The PDK used here is ASAP7 with modified .lib files: the timing, capacitance and power values were changed, while the .lef, .gds and wire RC files are unchanged. All results below are for the modified .lib, and differ from what the original PDK gives.

--- src/rtl/rv32_div_pkg.sv ---
// Shared types, constants and helpers for the rv32_div divide/remainder unit.
// Optional build macro RV32_DIV_FAST_EN is consumed by rv32_div.sv.

// Fallback M-extension bit indices; the shared RV32 define header, when compiled first, takes precedence.
`ifndef MUL
`define MUL 0
`endif
`ifndef DIV
`define DIV 4
`endif
`ifndef DIVU
`define DIVU 5
`endif
`ifndef REM
`define REM 6
`endif
`ifndef REMU
`define REMU 7
`endif

package rv32_div_pkg;

    typedef enum logic [0:0] {
        ST_IDLE = 1'b0,
        ST_RUN  = 1'b1
    } div_state_e;

    localparam logic [31:0] ALL_ONES = 32'hFFFF_FFFF;
    localparam logic [31:0] INT_MIN  = 32'h8000_0000;
    localparam logic [4:0]  CNT_LAST = 5'd31;

    localparam logic [7:0] DIV_OP_MASK = (8'b1 << `DIV) | (8'b1 << `DIVU) | (8'b1 << `REM) | (8'b1 << `REMU);
    localparam logic [7:0] SIGNED_MASK = (8'b1 << `DIV) | (8'b1 << `REM);
    localparam logic [7:0] REM_MASK    = (8'b1 << `REM) | (8'b1 << `REMU);

    function automatic logic [31:0] neg32(input logic [31:0] v);
        return ~v + 32'd1;
    endfunction

    function automatic logic [31:0] mag32(input logic [31:0] v, input logic is_signed);
        return (is_signed && v[31]) ? neg32(v) : v;
    endfunction

endpackage

--- src/rtl/rv32_div_step.sv ---
// One restoring-division step: shift in the next dividend bit and try to subtract the divisor.

module rv32_div_step
    import rv32_div_pkg::*;
(
    input  logic [31:0] rem,
    input  logic        quo_msb,
    input  logic [31:0] dvs,
    output logic [31:0] rem_next,
    output logic        q_bit
);

    logic [33:0] trial_s;

    // Trial subtraction with headroom so the sign bit is unambiguous for any divisor.
    always_comb begin
        trial_s = {1'b0, rem, quo_msb} - {2'b00, dvs};
        if (!trial_s[33]) begin
            rem_next = trial_s[31:0];
            q_bit    = 1'b1;
        end else begin
            rem_next = {rem[30:0], quo_msb};
            q_bit    = 1'b0;
        end
    end

endmodule

--- src/rtl/rv32_div.sv ---
// Iterative 32-bit DIV/DIVU/REM/REMU unit with a combinational pending stall handshake.
// Build option: RV32_DIV_FAST_EN finishes divide-by-zero and signed overflow in the load cycle.

module rv32_div
    import rv32_div_pkg::*;
(
    input  logic        clk,
    input  logic        rst_n,
    input  logic [31:0] x,
    input  logic [31:0] y,
    input  logic [7:0]  MD_type,
    output logic [31:0] out,
    output logic        pending
);

    div_state_e  state_r, state_s;
    logic [4:0]  cnt_r, cnt_s;
    logic [31:0] rem_r, rem_s;
    logic [31:0] quo_r, quo_s;
    logic [31:0] dvs_r, dvs_s;
    logic        neg_quo_r, neg_quo_s;
    logic        neg_rem_r, neg_rem_s;
    logic        is_rem_r, is_rem_s;

    logic        div_op_s;
    logic        is_signed_s;
    logic        op_is_rem_s;
    logic [31:0] step_rem_s;
    logic        step_bit_s;
    logic [31:0] quo_next_s;
    logic        special_s;
    logic [31:0] special_out_s;

    assign div_op_s    = |(MD_type & DIV_OP_MASK);
    assign is_signed_s = |(MD_type & SIGNED_MASK);
    assign op_is_rem_s = |(MD_type & REM_MASK);

    rv32_div_step u_step (
        .rem      (rem_r),
        .quo_msb  (quo_r[31]),
        .dvs      (dvs_r),
        .rem_next (step_rem_s),
        .q_bit    (step_bit_s)
    );

    assign quo_next_s = {quo_r[30:0], step_bit_s};

`ifdef RV32_DIV_FAST_EN
    // Divide-by-zero and INT_MIN/-1 have closed-form results, so skip the iteration.
    always_comb begin
        if (y == 32'd0) begin
            special_s     = 1'b1;
            special_out_s = op_is_rem_s ? x : ALL_ONES;
        end else if (is_signed_s && (x == INT_MIN) && (y == ALL_ONES)) begin
            special_s     = 1'b1;
            special_out_s = op_is_rem_s ? 32'd0 : INT_MIN;
        end else begin
            special_s     = 1'b0;
            special_out_s = 32'd0;
        end
    end
`else
    assign special_s     = 1'b0;
    assign special_out_s = 32'd0;
`endif

    // Next-state, datapath update and combinational handshake outputs.
    always_comb begin
        state_s   = state_r;
        cnt_s     = cnt_r;
        rem_s     = rem_r;
        quo_s     = quo_r;
        dvs_s     = dvs_r;
        neg_quo_s = neg_quo_r;
        neg_rem_s = neg_rem_r;
        is_rem_s  = is_rem_r;
        out       = 32'd0;
        pending   = 1'b0;
        case (state_r)
            ST_IDLE: begin
                if (div_op_s && special_s) begin
                    out     = special_out_s;
                    pending = 1'b0;
                end else if (div_op_s) begin
                    pending   = 1'b1;
                    state_s   = ST_RUN;
                    cnt_s     = 5'd0;
                    rem_s     = 32'd0;
                    quo_s     = mag32(x, is_signed_s);
                    dvs_s     = mag32(y, is_signed_s);
                    // A zero divisor must yield all-ones regardless of operand signs.
                    neg_quo_s = is_signed_s & (x[31] ^ y[31]) & (y != 32'd0);
                    neg_rem_s = is_signed_s & x[31];
                    is_rem_s  = op_is_rem_s;
                end else begin
                    state_s = ST_IDLE;
                end
            end
            ST_RUN: begin
                if (!div_op_s) begin
                    state_s = ST_IDLE;
                end else begin
                    rem_s = step_rem_s;
                    quo_s = quo_next_s;
                    cnt_s = cnt_r + 5'd1;
                    if (cnt_r == CNT_LAST) begin
                        state_s = ST_IDLE;
                        pending = 1'b0;
                        if (is_rem_r) begin
                            out = neg_rem_r ? neg32(step_rem_s) : step_rem_s;
                        end else begin
                            out = neg_quo_r ? neg32(quo_next_s) : quo_next_s;
                        end
                    end else begin
                        pending = 1'b1;
                    end
                end
            end
            default: begin
                state_s = ST_IDLE;
            end
        endcase
    end

    // State and datapath registers.
    always_ff @(posedge clk or negedge rst_n) begin
        if (!rst_n) begin
            state_r   <= ST_IDLE;
            cnt_r     <= 5'd0;
            rem_r     <= 32'd0;
            quo_r     <= 32'd0;
            dvs_r     <= 32'd0;
            neg_quo_r <= 1'b0;
            neg_rem_r <= 1'b0;
            is_rem_r  <= 1'b0;
        end else begin
            state_r   <= state_s;
            cnt_r     <= cnt_s;
            rem_r     <= rem_s;
            quo_r     <= quo_s;
            dvs_r     <= dvs_s;
            neg_quo_r <= neg_quo_s;
            neg_rem_r <= neg_rem_s;
            is_rem_r  <= is_rem_s;
        end
    end

endmodule

--- config.mk ---
export PLATFORM = asap7
export DESIGN_NAME = rv32_div
export DESIGN_NICKNAME = d
export VERILOG_FILES = /design/src/rtl/rv32_div_pkg.sv /design/src/rtl/rv32_div_step.sv /design/src/rtl/rv32_div.sv
export SDC_FILE = /design/constraint.sdc
export NUM_CORES = 1
export LEC_CHECK = 0
export ABC_AREA = 0
export BUFFER_PORTS_ARGS = -buffer_cell BUFx2_ASAP7_75t_R
export CAP_MARGIN = 5
export CELL_PAD_IN_SITES_DETAIL_PLACEMENT = 1
export CELL_PAD_IN_SITES_GLOBAL_PLACEMENT = 1
export CORE_UTILIZATION = 44
export CORNER = WC
export DETAILED_ROUTE_END_ITERATION = 10
export GPL_TIMING_DRIVEN = 0
export PLACE_DENSITY = 0.88
export SLEW_MARGIN = 20
export SYNTH_ARGS = -nofsm -noshare
export SYNTH_HDL_FRONTEND = slang
export SYNTH_SLANG_ARGS = --single-unit
export TNS_END_PERCENT = 10
export WC_NLDM_LIB_FILES = /design/modified/asap7sc7p5t_AO_RVT_SS_nldm_211120.lib /design/modified/asap7sc7p5t_INVBUF_RVT_SS_nldm_220122.lib /design/modified/asap7sc7p5t_OA_RVT_SS_nldm_211120.lib /design/modified/asap7sc7p5t_SIMPLE_RVT_SS_nldm_211120.lib /design/modified/asap7sc7p5t_SEQ_RVT_SS_nldm_220123.lib
--- constraint.sdc ---
# times in ps, capacitances in fF
create_clock -name clk -period 670 [get_ports clk]
set_clock_uncertainty 10 [all_clocks]
set_input_delay 33.5 -clock clk [delete_from_list [all_inputs] [get_ports clk]]
set_output_delay 33.5 -clock clk [all_outputs]
set_load 10 [all_outputs]
--- asap7_excerpts/config.mk ---
# Excerpt of asap7/config.mk
# The design's config.mk overrides what is set with ?=.
export DONT_USE_CELLS          = *x1p*_ASAP7* *xp*_ASAP7*
export DONT_USE_CELLS          += SDF* ICG*
export IO_PLACER_H             ?= M4
export IO_PLACER_V             ?= M5
export PLACE_DENSITY ?= 0.60
export MIN_ROUTING_LAYER       ?= M2
export MIN_CLK_ROUTING_LAYER   ?= M4
export MAX_ROUTING_LAYER       ?= M7
--- asap7_excerpts/tech.lef ---
# Excerpt of asap7/lef/asap7_tech_1x_201209.lef
LAYER M1
  TYPE ROUTING ;
  DIRECTION VERTICAL ;
  PITCH 0.036 ;
  WIDTH 0.018 ;
END M1
LAYER M2
  TYPE ROUTING ;
  DIRECTION HORIZONTAL ;
  WIDTH 0.018 ;
  PITCH 0.045 0.036 ;
END M2
LAYER M3
  TYPE ROUTING ;
  DIRECTION VERTICAL ;
  PITCH 0.036 ;
  WIDTH 0.018 ;
END M3
LAYER M4
  TYPE ROUTING ;
  DIRECTION HORIZONTAL ;
  PITCH 0.048 ;
  WIDTH 0.024 ;
END M4
LAYER M5
  TYPE ROUTING ;
  DIRECTION VERTICAL ;
  PITCH 0.048 ;
  WIDTH 0.024 ;
END M5
LAYER M6
  TYPE ROUTING ;
  DIRECTION HORIZONTAL ;
  PITCH 0.064 ;
  WIDTH 0.032 ;
END M6
LAYER M7
  TYPE ROUTING ;
  DIRECTION VERTICAL ;
  PITCH 0.064 ;
  WIDTH 0.032 ;
  TYPE ROUTING ;
  DIRECTION VERTICAL ;
END M7
# Excerpt of asap7/lef/asap7sc7p5t_28_R_1x_220121a.lef
SITE asap7sc7p5t
  CLASS CORE ;
  SIZE 0.054 BY 0.270 ;
END asap7sc7p5t
--- asap7_excerpts/setRC.tcl ---
# Excerpt of asap7/setRC.tcl
# Resistance in kohm and capacitance in fF, per um of wire. Final timing uses extracted values instead.
set_layer_rc -layer M2 -resistance 4.62311E-02 -capacitance 1.84542E-01
set_layer_rc -layer M3 -resistance 3.63251E-02 -capacitance 1.53955E-01
set_layer_rc -layer M4 -resistance 2.03083E-02 -capacitance 1.89434E-01
set_layer_rc -layer M5 -resistance 1.93005E-02 -capacitance 1.71593E-01
set_layer_rc -layer M6 -resistance 1.18619E-02 -capacitance 1.76146E-01
set_layer_rc -layer M7 -resistance 1.25311E-02 -capacitance 1.47030E-01
set_wire_rc -signal -resistance 3.23151E-02 -capacitance 1.73323E-01
set_wire_rc -clock -resistance 5.13971E-02 -capacitance 1.44549E-01
--- asap7_excerpts/modified/cells.lib ---
/* modified .lib (not the original values) */
/* Excerpt of the modified library that the flow read. Cells: for some kinds of gate, the type with
   the most total area after synthesis of the first run. Some cells of the worst setup path after
   layout of the first run are included. Some of that path's arcs have their delay table, with only
   the index points near the path's slews and loads. Where several tables fit an arc's edges, the
   slowest sets its delay; tables that set no delay on this path are left out. The other tables are
   samples, cut to their first index points. All files have the units and conditions of the first.
   Everything else is left out. */
/* /design/modified/asap7sc7p5t_AO_RVT_SS_nldm_211120.lib (modified) */
library (asap7sc7p5t_AO_RVT_SS_nldm_211120) {
  delay_model : table_lookup;
  capacitive_load_unit (1,ff);
  leakage_power_unit : "1pW";
  time_unit : "1ps";
  voltage_unit : "1V";
  nom_voltage : 0.63;
  lu_table_template (delay_template_7x7_x1) {
    variable_1 : input_net_transition;
    variable_2 : total_output_net_capacitance;
  }
  cell (AO21x1_ASAP7_75t_R) {
    area : 0.08748;
    leakage_power () {
      value : 2185.93;
    }
    pin (Y) {
      direction : output;
      function : "(A1 * A2) + (B)";
    }
    pin (A1) {
      direction : input;
      capacitance : 0.679148;
      rise_capacitance : 0.679148;
      fall_capacitance : 0.669319;
    }
    pin (A2) {
      direction : input;
      capacitance : 0.697293;
      rise_capacitance : 0.696978;
      fall_capacitance : 0.697293;
    }
    pin (B) {
      direction : input;
      capacitance : 0.698466;
      rise_capacitance : 0.69345;
      fall_capacitance : 0.698466;
    }
  }
  cell (AO22x2_ASAP7_75t_R) {
    area : 0.1458;
    pin (Y) {
      direction : output;
      function : "(A1 * A2) + (B1 * B2)";
      timing () {
        related_pin : "B2";
        timing_sense : positive_unate;
        timing_type : combinational;
        when : "(!A1 * A2 * B1)";
        cell_fall (delay_template_7x7_x1) {
          index_1 ("20, 40, 80");
          index_2 ("2.88, 5.76");
          values ( \
            "46.7397, 55.337", \
            "52.8368, 61.3379", \
            "63.5374, 72.2648" \
          );
        }
      }
    }
    pin (A1) {
      direction : input;
      capacitance : 0.621501;
      rise_capacitance : 0.621501;
      fall_capacitance : 0.619489;
    }
    pin (A2) {
      direction : input;
      capacitance : 0.68216;
      rise_capacitance : 0.677412;
      fall_capacitance : 0.68216;
    }
    pin (B1) {
      direction : input;
      capacitance : 0.665698;
      rise_capacitance : 0.665698;
      fall_capacitance : 0.657356;
    }
    pin (B2) {
      direction : input;
      capacitance : 0.717435;
      rise_capacitance : 0.717435;
      fall_capacitance : 0.717066;
    }
  }
}
/* /design/modified/asap7sc7p5t_INVBUF_RVT_SS_nldm_220122.lib (modified) */
library (asap7sc7p5t_INVBUF_RVT_SS_nldm_211120) {
  lu_table_template (delay_template_7x7_x1) {
    variable_1 : input_net_transition;
    variable_2 : total_output_net_capacitance;
  }
  cell (BUFx2_ASAP7_75t_R) {
    area : 0.0729;
    leakage_power () {
      value : 1829.32;
    }
    pin (Y) {
      direction : output;
      function : "A";
    }
    pin (A) {
      direction : input;
      capacitance : 0.430525;
      rise_capacitance : 0.430525;
      fall_capacitance : 0.430419;
    }
  }
  cell (BUFx3_ASAP7_75t_R) {
    area : 0.08748;
    pin (Y) {
      direction : output;
      function : "A";
      timing () {
        related_pin : "A";
        timing_sense : positive_unate;
        timing_type : combinational;
        cell_rise (delay_template_7x7_x1) {
          index_1 ("20, 40, 80");
          index_2 ("1.44, 2.88, 5.76");
          values ( \
            "18.7287, 21.3052, 25.9246", \
            "23.3555, 25.9617, 30.5603", \
            "30.0498, 32.7634, 37.4836" \
          );
        }
      }
    }
    pin (A) {
      direction : input;
      capacitance : 0.499551;
      rise_capacitance : 0.499508;
      fall_capacitance : 0.499551;
    }
  }
  cell (INVx1_ASAP7_75t_R) {
    area : 0.04374;
    leakage_power () {
      value : 1407.24;
    }
    pin (Y) {
      direction : output;
      function : "!A";
      timing () {
        related_pin : "A";
        timing_sense : negative_unate;
        timing_type : combinational;
        cell_rise (delay_template_7x7_x1) {
          index_1 ("5, 10");
          index_2 ("0.72, 1.44, 2.88");
          values ( \
            "10.6316, 15.6469, 25.5502", \
            "12.5249, 17.5749, 27.4895" \
          );
        }
      }
    }
    pin (A) {
      direction : input;
      capacitance : 0.746608;
      rise_capacitance : 0.746608;
      fall_capacitance : 0.745764;
    }
  }
}
/* /design/modified/asap7sc7p5t_OA_RVT_SS_nldm_211120.lib (modified) */
library (asap7sc7p5t_OA_RVT_SS_nldm_211120) {
  lu_table_template (delay_template_7x7_x1) {
    variable_1 : input_net_transition;
    variable_2 : total_output_net_capacitance;
  }
  power_lut_template (power_template_7x7_x1) {
    variable_1 : input_transition_time;
    variable_2 : total_output_net_capacitance;
  }
  cell (OA21x2_ASAP7_75t_R) {
    area : 0.10206;
    leakage_power () {
      value : 2845.08;
    }
    pin (Y) {
      direction : output;
      function : "(A1 * B) + (A2 * B)";
      timing () {
        related_pin : "A2";
        timing_sense : positive_unate;
        timing_type : combinational;
        cell_rise (delay_template_7x7_x1) {
          index_1 ("20, 40");
          index_2 ("2.88, 5.76");
          values ( \
            "24.9055, 31.1693", \
            "28.8085, 35.0521" \
          );
        }
      }
      internal_power () {
        related_pin : "B";
        when : "(!A1 * A2)";
        rise_power (power_template_7x7_x1) {
          index_1 ("5, 10, 20");
          index_2 ("1.44, 2.88, 5.76");
          values ( \
            "0.115629, 0.120709, 0.125441", \
            "0.114012, 0.118912, 0.123726", \
            "0.111279, 0.115717, 0.120524" \
          );
        }
      }
    }
    pin (A1) {
      direction : input;
      capacitance : 0.620736;
      rise_capacitance : 0.615081;
      fall_capacitance : 0.620736;
    }
    pin (A2) {
      direction : input;
      capacitance : 0.656938;
      rise_capacitance : 0.656938;
      fall_capacitance : 0.655995;
    }
    pin (B) {
      direction : input;
      capacitance : 0.643246;
      rise_capacitance : 0.643246;
      fall_capacitance : 0.635912;
    }
  }
}
/* /design/modified/asap7sc7p5t_SIMPLE_RVT_SS_nldm_211120.lib (modified) */
library (asap7sc7p5t_SIMPLE_RVT_SS_nldm_211120) {
  lu_table_template (delay_template_7x7_x1) {
    variable_1 : input_net_transition;
    variable_2 : total_output_net_capacitance;
  }
  power_lut_template (power_template_7x7_x1) {
    variable_1 : input_transition_time;
    variable_2 : total_output_net_capacitance;
  }
  cell (AND2x2_ASAP7_75t_R) {
    area : 0.08748;
    leakage_power () {
      value : 4178.15;
    }
    pin (Y) {
      direction : output;
      function : "(A * B)";
    }
    pin (A) {
      direction : input;
      capacitance : 0.451971;
      rise_capacitance : 0.451971;
      fall_capacitance : 0.441526;
    }
    pin (B) {
      direction : input;
      capacitance : 0.495292;
      rise_capacitance : 0.494787;
      fall_capacitance : 0.495292;
    }
  }
  cell (AND4x1_ASAP7_75t_R) {
    area : 0.10206;
    pin (Y) {
      direction : output;
      function : "(A * B * C * D)";
      timing () {
        related_pin : "A";
        timing_sense : positive_unate;
        timing_type : combinational;
        cell_rise (delay_template_7x7_x1) {
          index_1 ("5, 10, 20, 40");
          index_2 ("0.72, 1.44, 2.88");
          values ( \
            "25.0769, 29.2462, 36.3213", \
            "25.7416, 29.896, 36.9183", \
            "27.2436, 31.4017, 38.4337", \
            "30.9601, 35.0707, 42.0328" \
          );
        }
      }
    }
    pin (A) {
      direction : input;
      capacitance : 0.558592;
      rise_capacitance : 0.557927;
      fall_capacitance : 0.558592;
    }
    pin (B) {
      direction : input;
      capacitance : 0.51605;
      rise_capacitance : 0.51605;
      fall_capacitance : 0.507153;
    }
    pin (C) {
      direction : input;
      capacitance : 0.512382;
      rise_capacitance : 0.512382;
      fall_capacitance : 0.501938;
    }
    pin (D) {
      direction : input;
      capacitance : 0.531746;
      rise_capacitance : 0.531746;
      fall_capacitance : 0.51995;
    }
  }
  cell (MAJx2_ASAP7_75t_R) {
    area : 0.13122;
    leakage_power () {
      value : 4735.54;
    }
    pin (Y) {
      direction : output;
      function : "(A * B) + (A * C) + (B * C)";
      timing () {
        related_pin : "A";
        timing_sense : positive_unate;
        timing_type : combinational;
        cell_rise (delay_template_7x7_x1) {
          index_1 ("5, 10");
          index_2 ("1.44, 2.88, 5.76");
          values ( \
            "25.6851, 30.4556, 38.7167", \
            "26.9207, 31.6779, 39.949" \
          );
        }
      }
    }
    pin (A) {
      direction : input;
      capacitance : 0.628144;
      rise_capacitance : 0.627821;
      fall_capacitance : 0.628144;
    }
    pin (B) {
      direction : input;
      capacitance : 1.18224;
      rise_capacitance : 1.17275;
      fall_capacitance : 1.18224;
    }
    pin (C) {
      direction : input;
      capacitance : 0.997362;
      rise_capacitance : 0.997362;
      fall_capacitance : 0.995433;
    }
  }
  cell (NAND2x1_ASAP7_75t_R) {
    area : 0.08748;
    leakage_power () {
      value : 2090.79;
    }
    pin (Y) {
      direction : output;
      function : "(!A) + (!B)";
      timing () {
        related_pin : "A";
        timing_sense : negative_unate;
        timing_type : combinational;
        cell_rise (delay_template_7x7_x1) {
          index_1 ("5, 10");
          index_2 ("0.72, 1.44");
          values ( \
            "15.5491, 20.4795", \
            "17.257, 22.2298" \
          );
        }
      }
    }
    pin (A) {
      direction : input;
      capacitance : 1.05438;
      rise_capacitance : 1.05438;
      fall_capacitance : 1.01736;
    }
    pin (B) {
      direction : input;
      capacitance : 1.05387;
      rise_capacitance : 1.05376;
      fall_capacitance : 1.05387;
    }
  }
  cell (NOR2x1_ASAP7_75t_R) {
    area : 0.08748;
    leakage_power () {
      value : 2488.66;
    }
    pin (Y) {
      direction : output;
      function : "(!A * !B)";
    }
    pin (A) {
      direction : input;
      capacitance : 0.930803;
      rise_capacitance : 0.903961;
      fall_capacitance : 0.930803;
    }
    pin (B) {
      direction : input;
      capacitance : 0.946097;
      rise_capacitance : 0.946097;
      fall_capacitance : 0.944392;
    }
  }
  cell (NOR3x1_ASAP7_75t_R) {
    area : 0.16038;
    pin (Y) {
      direction : output;
      function : "(!A * !B * !C)";
      timing () {
        related_pin : "A";
        timing_sense : negative_unate;
        timing_type : combinational;
        cell_rise (delay_template_7x7_x1) {
          index_1 ("20, 40");
          index_2 ("0.72, 1.44, 2.88, 5.76");
          values ( \
            "19.6701, 24.9705, 35.6312, 56.4884", \
            "23.8125, 30.6966, 41.9932, 62.7303" \
          );
        }
      }
    }
    pin (A) {
      direction : input;
      capacitance : 1.22428;
      rise_capacitance : 1.22428;
      fall_capacitance : 1.21963;
    }
    pin (B) {
      direction : input;
      capacitance : 1.18676;
      rise_capacitance : 1.15118;
      fall_capacitance : 1.18676;
    }
    pin (C) {
      direction : input;
      capacitance : 1.14209;
      rise_capacitance : 1.09954;
      fall_capacitance : 1.14209;
    }
  }
  cell (OR3x1_ASAP7_75t_R) {
    area : 0.08748;
    leakage_power () {
      value : 1826.64;
    }
    pin (Y) {
      direction : output;
      function : "(A) + (B) + (C)";
      timing () {
        related_pin : "A";
        timing_sense : positive_unate;
        timing_type : combinational;
        cell_rise (delay_template_7x7_x1) {
          index_1 ("5, 10");
          index_2 ("0.72, 1.44");
          values ( \
            "13.4756, 16.8894", \
            "14.6972, 18.1278" \
          );
        }
      }
    }
    pin (A) {
      direction : input;
      capacitance : 0.532704;
      rise_capacitance : 0.532704;
      fall_capacitance : 0.531986;
    }
    pin (B) {
      direction : input;
      capacitance : 0.495576;
      rise_capacitance : 0.48918;
      fall_capacitance : 0.495576;
    }
    pin (C) {
      direction : input;
      capacitance : 0.496081;
      rise_capacitance : 0.487415;
      fall_capacitance : 0.496081;
    }
  }
  cell (TIEHIx1_ASAP7_75t_R) {
    area : 0.04374;
    leakage_power () {
      value : 2.00877;
    }
    pin (H) {
      direction : output;
      function : "1";
    }
  }
  cell (XNOR2x2_ASAP7_75t_R) {
    area : 0.16038;
    leakage_power () {
      value : 4231.15;
    }
    pin (Y) {
      direction : output;
      function : "(A * B) + (!A * !B)";
      timing () {
        related_pin : "A";
        timing_sense : negative_unate;
        timing_type : combinational;
        when : "!B";
        cell_fall (delay_template_7x7_x1) {
          index_1 ("20, 40");
          index_2 ("1.44, 2.88");
          values ( \
            "50.3652, 55.3788", \
            "55.9115, 60.9129" \
          );
        }
      }
      internal_power () {
        related_pin : "B";
        when : "!A";
        rise_power (power_template_7x7_x1) {
          index_1 ("5, 10");
          index_2 ("1.44, 2.88, 5.76");
          values ( \
            "0.265679, 0.26947, 0.273139", \
            "0.263248, 0.266959, 0.270642" \
          );
        }
      }
    }
    pin (A) {
      direction : input;
      capacitance : 0.920235;
      rise_capacitance : 0.919405;
      fall_capacitance : 0.920235;
    }
    pin (B) {
      direction : input;
      capacitance : 0.875967;
      rise_capacitance : 0.875967;
      fall_capacitance : 0.789121;
    }
  }
}
/* /design/modified/asap7sc7p5t_SEQ_RVT_SS_nldm_220123.lib (modified) */
library (asap7sc7p5t_SEQ_RVT_SS_nldm_220123) {
  lu_table_template (delay_template_7x7) {
    variable_1 : input_net_transition;
    variable_2 : total_output_net_capacitance;
  }
  power_lut_template (passive_power_template_7x1) {
    variable_1 : input_transition_time;
  }
  cell (DFFASRHQNx1_ASAP7_75t_R) {
    area : 0.37908;
    leakage_power () {
      value : 5085.58;
    }
    pin (QN) {
      direction : output;
      function : "IQN";
      timing () {
        related_pin : "CLK";
        timing_sense : non_unate;
        timing_type : rising_edge;
        cell_fall (delay_template_7x7) {
          index_1 ("40, 80, 160");
          index_2 ("0.72, 1.44");
          values ( \
            "58.4541, 64.3444", \
            "65.394, 71.3072", \
            "75.2724, 81.1761" \
          );
        }
      }
    }
    pin (CLK) {
      direction : input;
      capacitance : 0.516439;
      rise_capacitance : 0.516439;
      fall_capacitance : 0.515741;
      internal_power () {
        when : "(!D * !RESETN * !SETN * !QN)";
        rise_power (passive_power_template_7x1) {
          index_1 ("5, 10");
          values ( \
            "0.222881, 0.221231" \
          );
        }
      }
    }
    pin (D) {
      direction : input;
      capacitance : 0.628095;
      rise_capacitance : 0.628095;
      fall_capacitance : 0.620815;
    }
    pin (RESETN) {
      direction : input;
      capacitance : 0.83779;
      rise_capacitance : 0.83779;
      fall_capacitance : 0.834269;
    }
    pin (SETN) {
      direction : input;
      capacitance : 1.22143;
      rise_capacitance : 1.22143;
      fall_capacitance : 1.22082;
    }
    ff (IQN,IQNN) {
      clear : "!SETN";
      clocked_on : "CLK";
      next_state : "!D";
      preset : "!RESETN";
    }
  }
}
Results with the modified .lib:
Word level (Yosys, flattened, before mapping)
Cells that the tools add are included.
W data, S select, Z words.

storage, ports and cells
  bits in registers = 105
  input bits = 74
  output and inout port bits = 33
  logic and storage cells = 57

operators by class
  $add $sub $neg = 6
  equality and inequality tests = 3
  multiplexer cells = 23
  bitwise logic cells = 9
  reduce and logical (&&, ||, !) cells = 8

operator list
  kind                     number
  $mux W32                 12
  $pmux W32 S2             3
  $add A32 B1 Y32 const B  4
  $not A32 Y32             4
  $sub A33 B32 Y34         1
  $reduce_bool A32 Y1      1
  $mux W5                  2
  $pmux W5 S2              1
  $add A5 B1 Y5 const B    1
  $eq A5 B5 Y1 const B     1
  $mux W1                  4
  $reduce_and A2 Y1        2
  $reduce_or A2 Y1         2
  $reduce_or A4 Y1         1
  $and A1 B1 Y1            3
  $logic_and A1 B1 Y1      2
  $ne A2 B1 Y1 const B     1
  $ne A2 B2 Y1 const B     1
  $pmux W1 S2              1
  $not A1 Y1               1
  $xor A1 B1 Y1            1

Logic depth before layout (Yosys ltp)
Gate-level depths: netlist of the first run.

  depth after elaboration = 9
  mapped depth = 17
  gate-level depth less buffers = 15

By module
A second synthesis of the first run with hierarchy kept.

unflattened totals
  cell total of the unflattened synthesis = 1428
  area, all modules = 176.214 sq um

modules (own cells, without submodules)
  module         instances  cells an instance  area an instance (sq um)  sequential area each (sq um)
  rv32_div       1          950                124.280                   39.803
  rv32_div_step  1          478                51.934                    0.000

Worst setup path before layout of the first run
Ideal clock, no wire load.

  path type = register to output
  start point = reg rem_r[24]
  end point = out out[29]
  arrival = 725.5 ps
  data required time = 626.5 ps
  path slack = -99.0 ps
  stages on the path, launching flop included = 14
  path buffers = 1
  cell sequence = DFFASRHQNx1 BUFx2 INVx1 AO22x1 AO32x1 AOI211x1 NAND2x1 AO222x2 AND5x1 AND4x1 AND5x1 AO31x2 XNOR2x2 AOI211x1

on the way
  cells in the longest elaborated chain, start to end = 9
  elaborated cells between the ends (all ways) = 13
  classes of those cells = add/sub (3); mux (8); bitwise (2)

RTL lines
  element                                     line                              RTL
  start: declaration                          rv32_div.sv:18                    logic [31:0] rem_r, rem_s;
  start signal: assignment                    rv32_div.sv:139                   rem_r <= rem_s;
  $sub A33 B32 Y34                            rv32_div_step.sv:17               trial_s = {1'b0, rem, quo_msb} - {2'b00, dvs};
  $mux W1 / $mux W32 (equally long branches)  rv32_div_step.sv:18               if (!trial_s[33]) begin
  $not A32 Y32                                rv32_div_pkg.sv:37                return ~v + 32'd1;
  $add A32 B1 Y32                             rv32_div_pkg.sv:37
  $mux W32 (on tied branches)                 rv32_div.sv:112, rv32_div.sv:110
  $mux W32 (*)                                rv32_div.sv:109                   if (is_rem_r) begin
  $mux W32 (*)                                rv32_div.sv:106                   if (cnt_r == CNT_LAST) begin
  $mux W32 (*)                                rv32_div.sv:100                   if (!div_op_s) begin
  $pmux W32 S2 (*)                            rv32_div.sv:79                    case (state_r)
  end: declaration                            rv32_div.sv:12                    output logic [31:0] out,

Every way passes the cells marked *; elsewhere a longest branch is shown, timed or not.

Worst setup path after layout of the first run
  start point = reg rem_r[6]
  end point = out out[25]

Same word-level chain as after synthesis.

The excerpt's cells in the synthesized netlist of the first run
cells by type
  library cell      number  area (sq um)
  DFFASRHQNx1       105     39.803
  XNOR2x2           112     17.963
  OA21x2            108     11.022
  AO21x1            121     10.585
  BUFx2             128     9.331
  NAND2x1           97      8.486
  AND2x2            87      7.611
  OR3x1             83      7.261
  INVx1             93      4.068
  AND4x1            37      3.776
  NOR2x1            16      1.400
  NOR3x1            8       1.283
  MAJx2             8       1.050
  BUFx3             1       0.087
  TIEHIx1           1       0.044
  other types (24)  466     58.437
  all cells         1471    182.206

Slew, load and delay along the final worst setup path of the first run
With extracted wires. A load is pins plus wire; the timer also models wire resistance, so a delay can differ from the table's value at that load.

launch
  path type = register to output
  launch clock arrival = 73.7 ps

arcs
  library cell  arc        edges         wire delay to the input (ps)  input slew (ps)  fanout  load (fF)  arc delay (ps)  output arrival (ps)
  DFFASRHQNx1   CLK to QN  rise to fall  0.0                           40.6             1       0.78       59.0            132.7
  BUFx2         A to Y     fall to fall  0.1                           22.1             5       6.07       32.0            164.8
  XNOR2x2       A to Y     fall to rise  0.8                           27.1             4       3.51       50.5            216.1
  AND2x2        B to Y     rise to rise  0.5                           31.4             4       2.80       26.6            243.1
  AND3x1        A to Y     rise to rise  0.4                           18.1             2       1.56       27.2            270.7
  OA21x2        A2 to Y    rise to rise  0.2                           20.5             3       5.31       29.7            300.6
  NOR3x2        B to Y     rise to fall  1.4                           29.9             2       2.51       29.2            331.2
  AO211x2       A2 to Y    fall to fall  0.4                           32.7             4       4.39       50.5            382.2
  BUFx3         A to Y     fall to fall  0.9                           32.6             2       2.01       24.7            407.7
  AO221x1       A2 to Y    fall to fall  0.2                           10.2             2       2.26       55.3            463.2
  AO22x2        B2 to Y    fall to fall  0.3                           34.5             2       3.81       53.4            516.9
  NOR3x1        A to Y     fall to rise  1.1                           30.8             2       1.87       31.2            549.3
  BUFx3         A to Y     rise to rise  0.3                           45.8             3       2.14       25.5            575.1
  AND4x1        A to Y     rise to rise  0.3                           12.4             1       0.92       27.2            602.6
  AO21x1        A1 to Y    rise to rise  0.1                           16.7             1       1.03       29.0            631.7
  XNOR2x2       A to Y     rise to fall  0.1                           21.0             1       2.09       52.8            684.5
  AOI21x1       A2 to Y    fall to rise  0.4                           20.3             1       1.94       26.1            711.0
  BUFx6f        A to Y     rise to rise  0.5                           42.1             1       10.32      28.5            740.0

end of the path
  arrival = 741.2 ps
  data required time = 626.5 ps
  path slack = -114.7 ps

Results with the modified .lib:
==> flow_summary.json, run 1 <==
{
  "io_buffers": 99,
  "max_stage_delay_ps": 59,
  "switchingPower_uw": 1170,
  "root_buffer": "BUFx4",
  "via_per_inst": 8.46,
  "finalNetCount": 1878,
  "htree_num_levels": 3,
  "synthAdderAreaFrac_pct": 0.688,
  "fp.coreArea_um2": 411,
  "drc": 0,
  "whs_endpoint": "dvs_r[3]$_DFFE_PN0P_",
  "rsz0062_at_grt": "yes",
  "drt-total-wl_mm": 6.02,
  "final_area_um2": 218,
  "post-route-period-util_pct": 117,
  "status": "finished, violations left",
  "clock_path_buffers": 2,
  "syn_inst": 1471,
  "drt-initial-drc-count": 319,
  "rr_endpoint": "rem_r[31]$_DFFE_PN0P_",
  "r2r-start": "rem_r[14]$_DFFE_PN0P_",
  "swShare_pct": 52.6,
  "critPathRequiredTime_ps": 627,
  "die_x_um": 22.3,
  "die_h_um": 22.3,
  "ys_ff_latch": 105,
  "max_slew.worst_pin.slew_ps": 190,
  "ys_types": 39,
  "setup-tns-final_ps": -2098,
  "final_cell_mix": "BUFx2, AO21x1, XNOR2x2, OA21x2",
  "drive_gt1_share_pct": 48.6,
  "clk_latency_ps": 76,
  "syn_avg_cell_area_um2": 0.124,
  "synth_compound_area_share_pct": 32.6,
  "syn_to_final_growth_pct": 19.5,
  "path_cells": "BUFx2 -> XNOR2x2 -> AND2x2 -> AND3x1 -> OA21x2 -> NOR3x2 -> AO211x2 -> BUFx3 -> AO221x1 -> AO22x2 -> NOR3x1 -> BUFx3 -> AND4x1 -> AO21x1 -> XNOR2x2 -> AOI21x1 -> BUFx6f",
  "cts_tree": "done",
  "ir_drop_uv": 3110,
  "reg2reg_slack_ps": 70,
  "final_util_pct": 52.9,
  "layout_setup_ws_ps": -115,
  "dp_hpwl_mm": 4.39,
  "num_antenna_cells": 0,
  "critPathMaxFanout": 5,
  "grt_pass1_vias": 15063,
  "combPwrFrac_pct": 81.3,
  "critPathCaptureType": "output pin",
  "start_kind": "flip-flop",
  "ys_async_sr_fraction_pct": 100,
  "min_period_ps": 785,
  "r2r_cells": 13,
  "grt.overflow.total": 0,
  "grt_pass1_wl_mm": 8.74,
  "hold_viol_final": 0,
  "synth_comb_area_leader": "compound AO/OA/AOI/OAI gates",
  "synth-simple-area-share_pct": 24.4,
  "yosysSeqAreaShare_pct": 21.8,
  "vias": 16562,
  "grt_usage_pct": 14.0,
  "setup_viol": 27,
  "violations": "setup timing",
  "max_freq_mhz": 1270,
  "place.gp.congestion": 0.627,
  "fp-row-count": 75,
  "post_drt_wl_per_cell_um": 3.08,
  "intPower_uw": 1050,
  "hold_path_depth": 5,
  "placed_area_um2": 200,
  "p_leak_uw": 3.28,
  "power_density_nw_per_um2": 10200,
  "maxSlewHeadroom_pct": 40.5,
  "seqPwrFrac_pct": 15.2,
  "drv_slew": 0,
  "hp-start": "y[3]",
  "arrival_ps": 741,
  "ant_nets": 0,
  "slowest_stage": "DFFASRHQNx1",
  "final_common_cell": "BUFx2",
  "grt_max_degree": 42,
  "drv_cap": 0,
  "synth_ff_type": "DFFASRHQNx1",
  "hp-class": "in -> reg",
  "dp_slack_ps": -134,
  "clkTransAtPathRegs_ps": 42,
  "drtPass1Iterations": 5,
  "synth_xor_area_share_pct": 13.1,
  "syn_area_um2": 182,
  "pwr-share-clk_pct": 3.5,
  "start_util_pct": 44.3,
  "criticalPathCategory": "reg -> out",
  "cts_buffers": 9,
  "dieArea_um2": 499,
  "ios": 107,
  "clock-sinks": 105,
  "yosys_warnings": 1,
  "finalPower_uw": 2220
}
[registers in the layout, indices dropped and copies added (netlist names)]
name / flops
dvs_r: 32
quo_r: 32
cnt_r: 5
state_r: 1
rem_r: 32
is_rem_r: 1
neg_quo_r: 1
neg_rem_r: 1
[metrics by stage]
step / hold slack (ps) / std cells
global route: 0.217 / 1957
CTS: 0.123 / 1936
global placement: 47.5 / 1824
detailed placement: 40.9 / 1826
finish: 1.80 / 1957
floorplan: 5.70 / 1575
[final cells by class]
class,instances,area (µm²)
Buffer,129,11.4
Clock buffer,10,1.12
Clock inverter,5,0.379
Fill cell,2876,193
Inverter,93,4.36
Multi-Input combinational cell,1143,131
Sequential cell,105,39.8
Tap cell,150,4.37
Tie cell,105,4.59
Timing Repair Buffer,217,20.2
[cell families after synthesis]
| kind of cell | Yosys count |
|---|---|
| buffers and inverters | 222 |
| AOI/OAI and AO/OA | 509 |
| other | 1 |
| xor gates and xnor gates | 149 |
| and+or+nand+nor | 476 |
| DFF | 105 |
| adders and majority gates | 9 |
[how the worst max path moves through the flow]
stage,to,slack [ps],from,depth (start not counted)
2_1_floorplan,out[29],-51,dvs_r[0]$_DFFE_PN0P_,15
3_3_place_gp,out[20],-122,dvs_r[28]$_DFFE_PN0P_,15
3_5_place_dp,out[23],-134,dvs_r[28]$_DFFE_PN0P_,15
4_1_cts,out[29],-100,quo_r[31]$_DFFE_PN0P_,16
5_1_grt,out[25],-131,rem_r[15]$_DFFE_PN0P_,17
6_report,out[25],-115,rem_r[6]$_DFFE_PN0P_,17
[Yosys cell counts (2+ instances only)]
cell           n  area share [%]
AND2x2        87             4.2
AND3x1        71             3.4
AND4x1        37             2.1
AND5x1        19             1.2
AO211x2        4            0.51
AO21x1       121             5.8
AO221x1       10            0.80
AO222x2        2            0.19
AO22x1        16             1.2
AO31x2         9             1.2
AO32x1         9            0.58
AOI211x1       9            0.86
AOI21x1       31             2.0
AOI221x1       4            0.45
AOI22x1        7            0.56
BUFx2        128             5.1
DFFASRHQNx1  105              22
INVx1         93             2.2
MAJx2          8            0.58
NAND2x1       97             4.7
NAND3x1        8            0.70
NOR2x1        16            0.77
NOR3x1         8            0.70
OA211x2       67             4.3
OA21x2       108             6.0
OA222x2        3            0.29
OA22x2         3            0.24
OA31x2         6            0.72
OAI21x1       67             4.3
OAI22x1       33             2.6
OR2x2         24             1.2
OR3x1         83             4.0
OR4x1         19             1.1
OR5x1          7            0.45
XNOR2x2      112             9.9
XOR2x2        37             3.3
[worst max-delay path: cells and delay by family, from the launching register on]
kind                   cells  cell delay [ps]
XOR/XNOR                   2              103
buffers and inverters      4              111
flip-flops                 1               59
AND/OR/NAND/NOR            5              141
AO/OA/AOI/OAI              6              244
[layer usage]
| metal | vias to the layer above | GRT usage, % | wire, µm |
|---|---|---|---|
| M1 | 5839 | - | - |
| M2 | 9291 | 29.0 | 1920 |
| M3 | 1267 | 31.8 | 3230 |
| M4 | 157 | 2.90 | 667 |
| M5 | 8 | 3.43 | 192 |
| M6 | 0 | 0 | 4 |
| M7 | - | 0 | 0 |
[repair_timing]
item                       4_1_cts  5_1_grt
setup buffers                   71       18
hold endpoints to repair        44        3
gates cloned                     0        0
setup endpoints to repair       33       31
hold buffers                    24        3
pin swaps                       72       38
resized for setup              137       38
[power by group through the flow]
stage	clock [µW]	combinational, µW	sequential, µW
after floorplan	0	1370	331
after global placement	0	1550	339
after detailed placement	0	1570	340
after CTS	78.2	1710	335
after global routing	83.0	1850	340
final	78.7	1800	336
Note: power is estimated with default switching activity, not from simulation.
==> run 2: changes to the inputs <==
Settings changed: SKIP_CTS_REPAIR_TIMING from default to 1, SKIP_LAST_GASP from default to 1, TNS_END_PERCENT 10 to default.
Results with the modified .lib:
==> flow_summary.json, run 2 (same netlist as run 1, synthesis figures left out) <==
{
  "status": "finished, violations left",
  "violations": "setup timing",
  "critPathCaptureType": "output pin",
  "intPower_uw": 1060,
  "criticalPathCategory": "reg -> out",
  "switchingPower_uw": 1190,
  "post_drt_wl_per_cell_um": 3.13,
  "max_freq_mhz": 1240,
  "holdWs_ps": 1.01,
  "fp-row-count": 75,
  "fin_cells": 1997,
  "max_stage_delay_ps": 78,
  "start_kind": "flip-flop",
  "maxSlewHeadroom_pct": 61.9,
  "ant_nets": 0,
  "drc": 0,
  "arrival_ps": 762,
  "drv_cap": 0,
  "fp.coreArea_um2": 411,
  "final_cell_mix": "BUFx2, BUFx3, AO21x1, XNOR2x2, OA21x2",
  "hold_viol_final": 0,
  "combPwrFrac_pct": 81.5,
  "post-route-period-util_pct": 120,
  "rsz0062_at_grt": "yes",
  "path_cells": "XNOR2x2 -> AND4x1 -> AND2x2 -> OA211x2 -> NOR3x2 -> AO211x2 -> BUFx6f -> AO222x2 -> AND5x2 -> AND4x2 -> AND5x2 -> AO31x2 -> XNOR2x2 -> AOI211x1 -> BUFx3",
  "drt-total-wl_mm": 6.25,
  "finalNetCount": 1917,
  "clock-sinks": 105,
  "layout_setup_ws_ps": -135,
  "slowest_stage": "DFFASRHQNx1",
  "die_x_um": 22.3,
  "dieArea_um2": 499,
  "min_period_ps": 805,
  "io_buffers": 99,
  "swShare_pct": 52.8,
  "syn_to_final_growth_pct": 21.1,
  "cts_tree": "done",
  "grt.overflow.total": 0,
  "clock_path_buffers": 2,
  "pwr-share-clk_pct": 3.5,
  "clk_latency_ps": 76,
  "power_density_nw_per_um2": 10200,
  "critPathMaxFanout": 7,
  "dp_hpwl_mm": 4.35,
  "grt_max_degree": 45,
  "place.gp.congestion": 0.624,
  "root_buffer": "BUFx4",
  "grt_pass1_vias": 14276,
  "vias": 17120,
  "cp_top_family": "simple AND/OR/NAND/NOR gates",
  "num_antenna_cells": 0,
  "seqPwrFrac_pct": 15.0,
  "drive_gt1_share_pct": 50.2,
  "die_h_um": 22.3,
  "via_per_inst": 8.57,
  "reg_top3": "dvs_r: 32 flops, quo_r: 32 flops, rem_r: 32 flops",
  "grt_pass1_wl_mm": 8.00,
  "drtPass1Iterations": 4,
  "hp-class": "in -> async",
  "p_leak_uw": 3.32,
  "cp_num_buf_inv": 2,
  "dp.cells": 1826,
  "grt_usage_pct": 12.7,
  "ios": 107,
  "final.fill_count": 2907,
  "clkTransAtPathRegs_ps": 43,
  "critPathRequiredTime_ps": 627,
  "drt-initial-drc-count": 405,
  "cts_buffers": 9,
  "max_slew.worst_pin.slew_ps": 122,
  "final_util_pct": 53.7,
  "final_common_cell": "BUFx2",
  "drv_slew": 0,
  "setup_viol": 30,
  "ir_drop_uv": 3740,
  "start_util_pct": 44.3,
  "htree_num_levels": 3
}
run 2: cell types whose count changed in the layout (fill, tap and decap cells not counted), sizes merged:
cell,delta
BUF,+39
INV,+1
run 2: metal layers:
metal / wire, µm / part of all wire, % / track usage [%]
M7: 12 / 0.19 / 0.157
M6: 0 / 0 / 0
M5: 223 / 3.6 / 2.50
M4: 700 / 11 / 2.52
M3: 3350 / 54 / 29.0
M2: 1960 / 31 / 27.0
run 2: power by group through the flow:
stage,Sequential (µW),Combinational (µW),Clock [µW]
after global routing,342,1890,84.5
after floorplan,331,1370,0
after global placement,339,1560,0
final,339,1840,80.1
after detailed placement,341,1580,0
after CTS,336,1590,78.6
run 2: per-stage QoR:
step	power (µW)	cell area [µm²]	setup TNS (ps)	worst slack [ps]
4_1_cts	2010	203	-3812	-181
3_3_place_gp	1900	200	-1276	-94.5
3_5_place_dp	1920	201	-1391	-95.9
2_1_floorplan	1700	189	-117	-51.4
6_report	2260	221	-2618	-135
5_1_grt	2310	221	-2978	-145
run 2: worst paths after layout:
path                       slack, ps  cells after the start               endpoint             startpoint
hold / removal                     1                      4  dvs_r[15]$_DFFE_PN0P_                  rst_n
min in group clk                   2                      3  dvs_r[15]$_DFFE_PN0P_                  y[15]
max in group asynchronous        590                      4  dvs_r[30]$_DFFE_PN0P_                  rst_n
setup reg to reg                  73                     12  rem_r[31]$_DFFE_PN0P_  rem_r[12]$_DFFE_PN0P_
setup / recovery                -135                     15                out[29]  rem_r[14]$_DFFE_PN0P_
hold reg to reg                   48                      1  rem_r[31]$_DFFE_PN0P_  rem_r[31]$_DFFE_PN0P_
run 2: worst min-delay path, delay by kind of cell:
kind | cells | cell delay, ps
buf+inv | 4 | 77
run 2: cell type report:
cell class	count	area [µm²]	share of cell area [%]
sequential	105	39.8	18.0
tap	150	4.37	1.98
buffer	127	11.1	5.02
inverter	93	4.46	2.02
clock buffer	10	1.01	0.456
tie	105	4.59	2.08
multi-input combinational	1143	131	59.6
clock inverter	6	0.496	0.225
timing repair buffer	258	23.4	10.6
==> run 3: changes to the inputs <==
Settings changed: CTS_BUF_LIST from default to BUFx16f_ASAP7_75t_R.
Results with the modified .lib:
==> flow_summary.json, run 3 (same netlist as run 1, synthesis figures left out) <==
{
  "wl_m2_mm": 1.94,
  "max_stage_delay_ps": 62,
  "status": "finished, violations left",
  "critPathMaxFanout": 5,
  "cts_buffers": 9,
  "fp-row-count": 75,
  "wl_m3_mm": 3.38,
  "p_leak_uw": 3.35,
  "layout_setup_ws_ps": -113,
  "dieArea_um2": 499,
  "place.gp.congestion": 0.624,
  "r2r_cells": 14,
  "io_buffers": 99,
  "clock_path_buffers": 2,
  "drtPass1Iterations": 4,
  "cp_num_buf_inv": 3,
  "dp_hpwl_mm": 4.35,
  "top_layer": "M7",
  "slowest_stage": "DFFASRHQNx1",
  "grt_max_degree": 45,
  "drt-total-wl_mm": 6.24,
  "cts_tree": "done",
  "syn_to_final_growth_pct": 21.1,
  "r2r-start": "rem_r[15]$_DFFE_PN0P_",
  "via_per_inst": 8.64,
  "grt_pass1_wl_mm": 8.03,
  "final.fill_count": 2862,
  "min_period_ps": 783,
  "power_density_nw_per_um2": 10500,
  "post-route-period-util_pct": 117,
  "ir_drop_uv": 3760,
  "arrival_ps": 740,
  "drv_slew": 0,
  "drive_gt1_share_pct": 49.3,
  "grt.overflow.total": 0,
  "path_cells": "INVx1 -> AND2x4 -> FAx1 -> MAJx2 -> OA211x2 -> OAI21x1 -> AOI21x1 -> BUFx3 -> OAI21x1 -> AO21x1 -> NAND3x1 -> NAND2x1 -> AND4x1 -> AO31x2 -> XNOR2x2 -> AOI211x1 -> BUFx3",
  "maxSlewHeadroom_pct": 63.0,
  "grt_pass1_vias": 14318,
  "start_util_pct": 44.3,
  "hp-class": "in -> async",
  "rr_endpoint": "rem_r[31]$_DFFE_PN0P_",
  "vias": 16963,
  "reg2reg_slack_ps": 76,
  "drv_cap": 0,
  "reg_top3": "dvs_r: 32 flops, quo_r: 32 flops, rem_r: 32 flops",
  "post_drt_wl_per_cell_um": 3.18,
  "drc": 0,
  "wl_m4_um": 702,
  "ios": 107,
  "final_cell_mix": "BUFx2, BUFx3, AO21x1, XNOR2x2, OA21x2",
  "max_freq_mhz": 1280,
  "final_common_cell": "BUFx2",
  "grt_usage_pct": 12.8,
  "clkTransAtPathRegs_ps": 15,
  "finalPower_uw": 2320,
  "clk_latency_ps": 50,
  "dp.cells": 1826,
  "violations": "setup timing",
  "cp_top_family": "compound AO/OA/AOI/OAI gates",
  "final_util_pct": 53.7,
  "setup_viol": 27,
  "fp.coreArea_um2": 411,
  "criticalPathCategory": "reg -> out",
  "drt-initial-drc-count": 405,
  "ant_nets": 0,
  "fin_cells": 1964,
  "finalNetCount": 1884,
  "num_antenna_cells": 0,
  "critPathRequiredTime_ps": 627,
  "htree_num_levels": 3,
  "die_h_um": 22.3,
  "rsz0062_at_grt": "yes",
  "clock-sinks": 105,
  "hold_viol_final": 0,
  "max_slew.worst_pin.slew_ps": 118,
  "start_kind": "flip-flop",
  "root_buffer": "BUFx16f",
  "holdWs_ps": 3.19,
  "die_x_um": 22.3,
  "critPathCaptureType": "output pin"
}
-- run 3: power breakdown --
part	leakage [µW]	switching (µW)	internal [µW]	total, µW
logic	2.93	1080	772	1860
clock network	0.0779	68.3	55.5	124
registers	0.336	59.4	281	340
-- run 3: how the worst max path moves through the flow --
| stage | depth (start not counted) | from | slack [ps] | endpoint |
|---|---|---|---|---|
| 6_report | 17 | dvs_r[0]$_DFFE_PN0P_ | -113 | out[29] |
| 5_1_grt | 17 | dvs_r[0]$_DFFE_PN0P_ | -118 | out[29] |
| 4_1_cts | 16 | rem_r[21]$_DFFE_PN0P_ | -151 | out[27] |
| 3_5_place_dp | 16 | rem_r[21]$_DFFE_PN0P_ | -96 | out[27] |
| 3_3_place_gp | 15 | rem_r[20]$_DFFE_PN0P_ | -94 | out[27] |
| 2_1_floorplan | 15 | dvs_r[0]$_DFFE_PN0P_ | -51 | out[29] |
-- run 3: worst reg2reg max path, stage delays in order (launching register included) --
cell         delay (ps)
DFFASRHQNx1          53
BUFx6f               24
XNOR2x2              56
AND2x2               23
AO32x1               44
BUFx6f               25
AO221x1              58
AO21x1               45
AO21x2               50
AO21x1               39
XNOR2x2              40
AND2x2               20
XNOR2x2              52
BUFx3                22
OAI22x1              12
-- run 3: cell type report --
| class | count | area, µm² | area share [%] |
|---|---|---|---|
| multi-input cells | 1143 | 132 | 59.8 |
| plain buffers | 128 | 10.9 | 4.92 |
| well taps | 150 | 4.37 | 1.98 |
| inverters | 93 | 4.43 | 2.01 |
| flip-flops and latches | 105 | 39.8 | 18.0 |
| clock inverters | 7 | 0.539 | 0.244 |
| repair buffers | 224 | 21.3 | 9.63 |
| clock buffers | 9 | 2.89 | 1.31 |
| tie cells | 105 | 4.59 | 2.08 |
-- run 3: routing by layer --
metal  vias to the layer above  track usage (%)
M3                        1445             29.2
M5                           4             2.46
M6                           2                0
M1                        5850                -
M7                           -            0.157
M4                         173             2.53
M2                        9489             27.0
-- run 3: stage by stage --
step                TNS [ps]  worst slack (ps)  area (µm²)
finish                 -1792              -113         221
detailed placement     -1391             -95.9         201
floorplan               -117             -51.4         189
CTS                    -2924              -151         205
global route           -2027              -118         221
global placement       -1276             -94.5         200
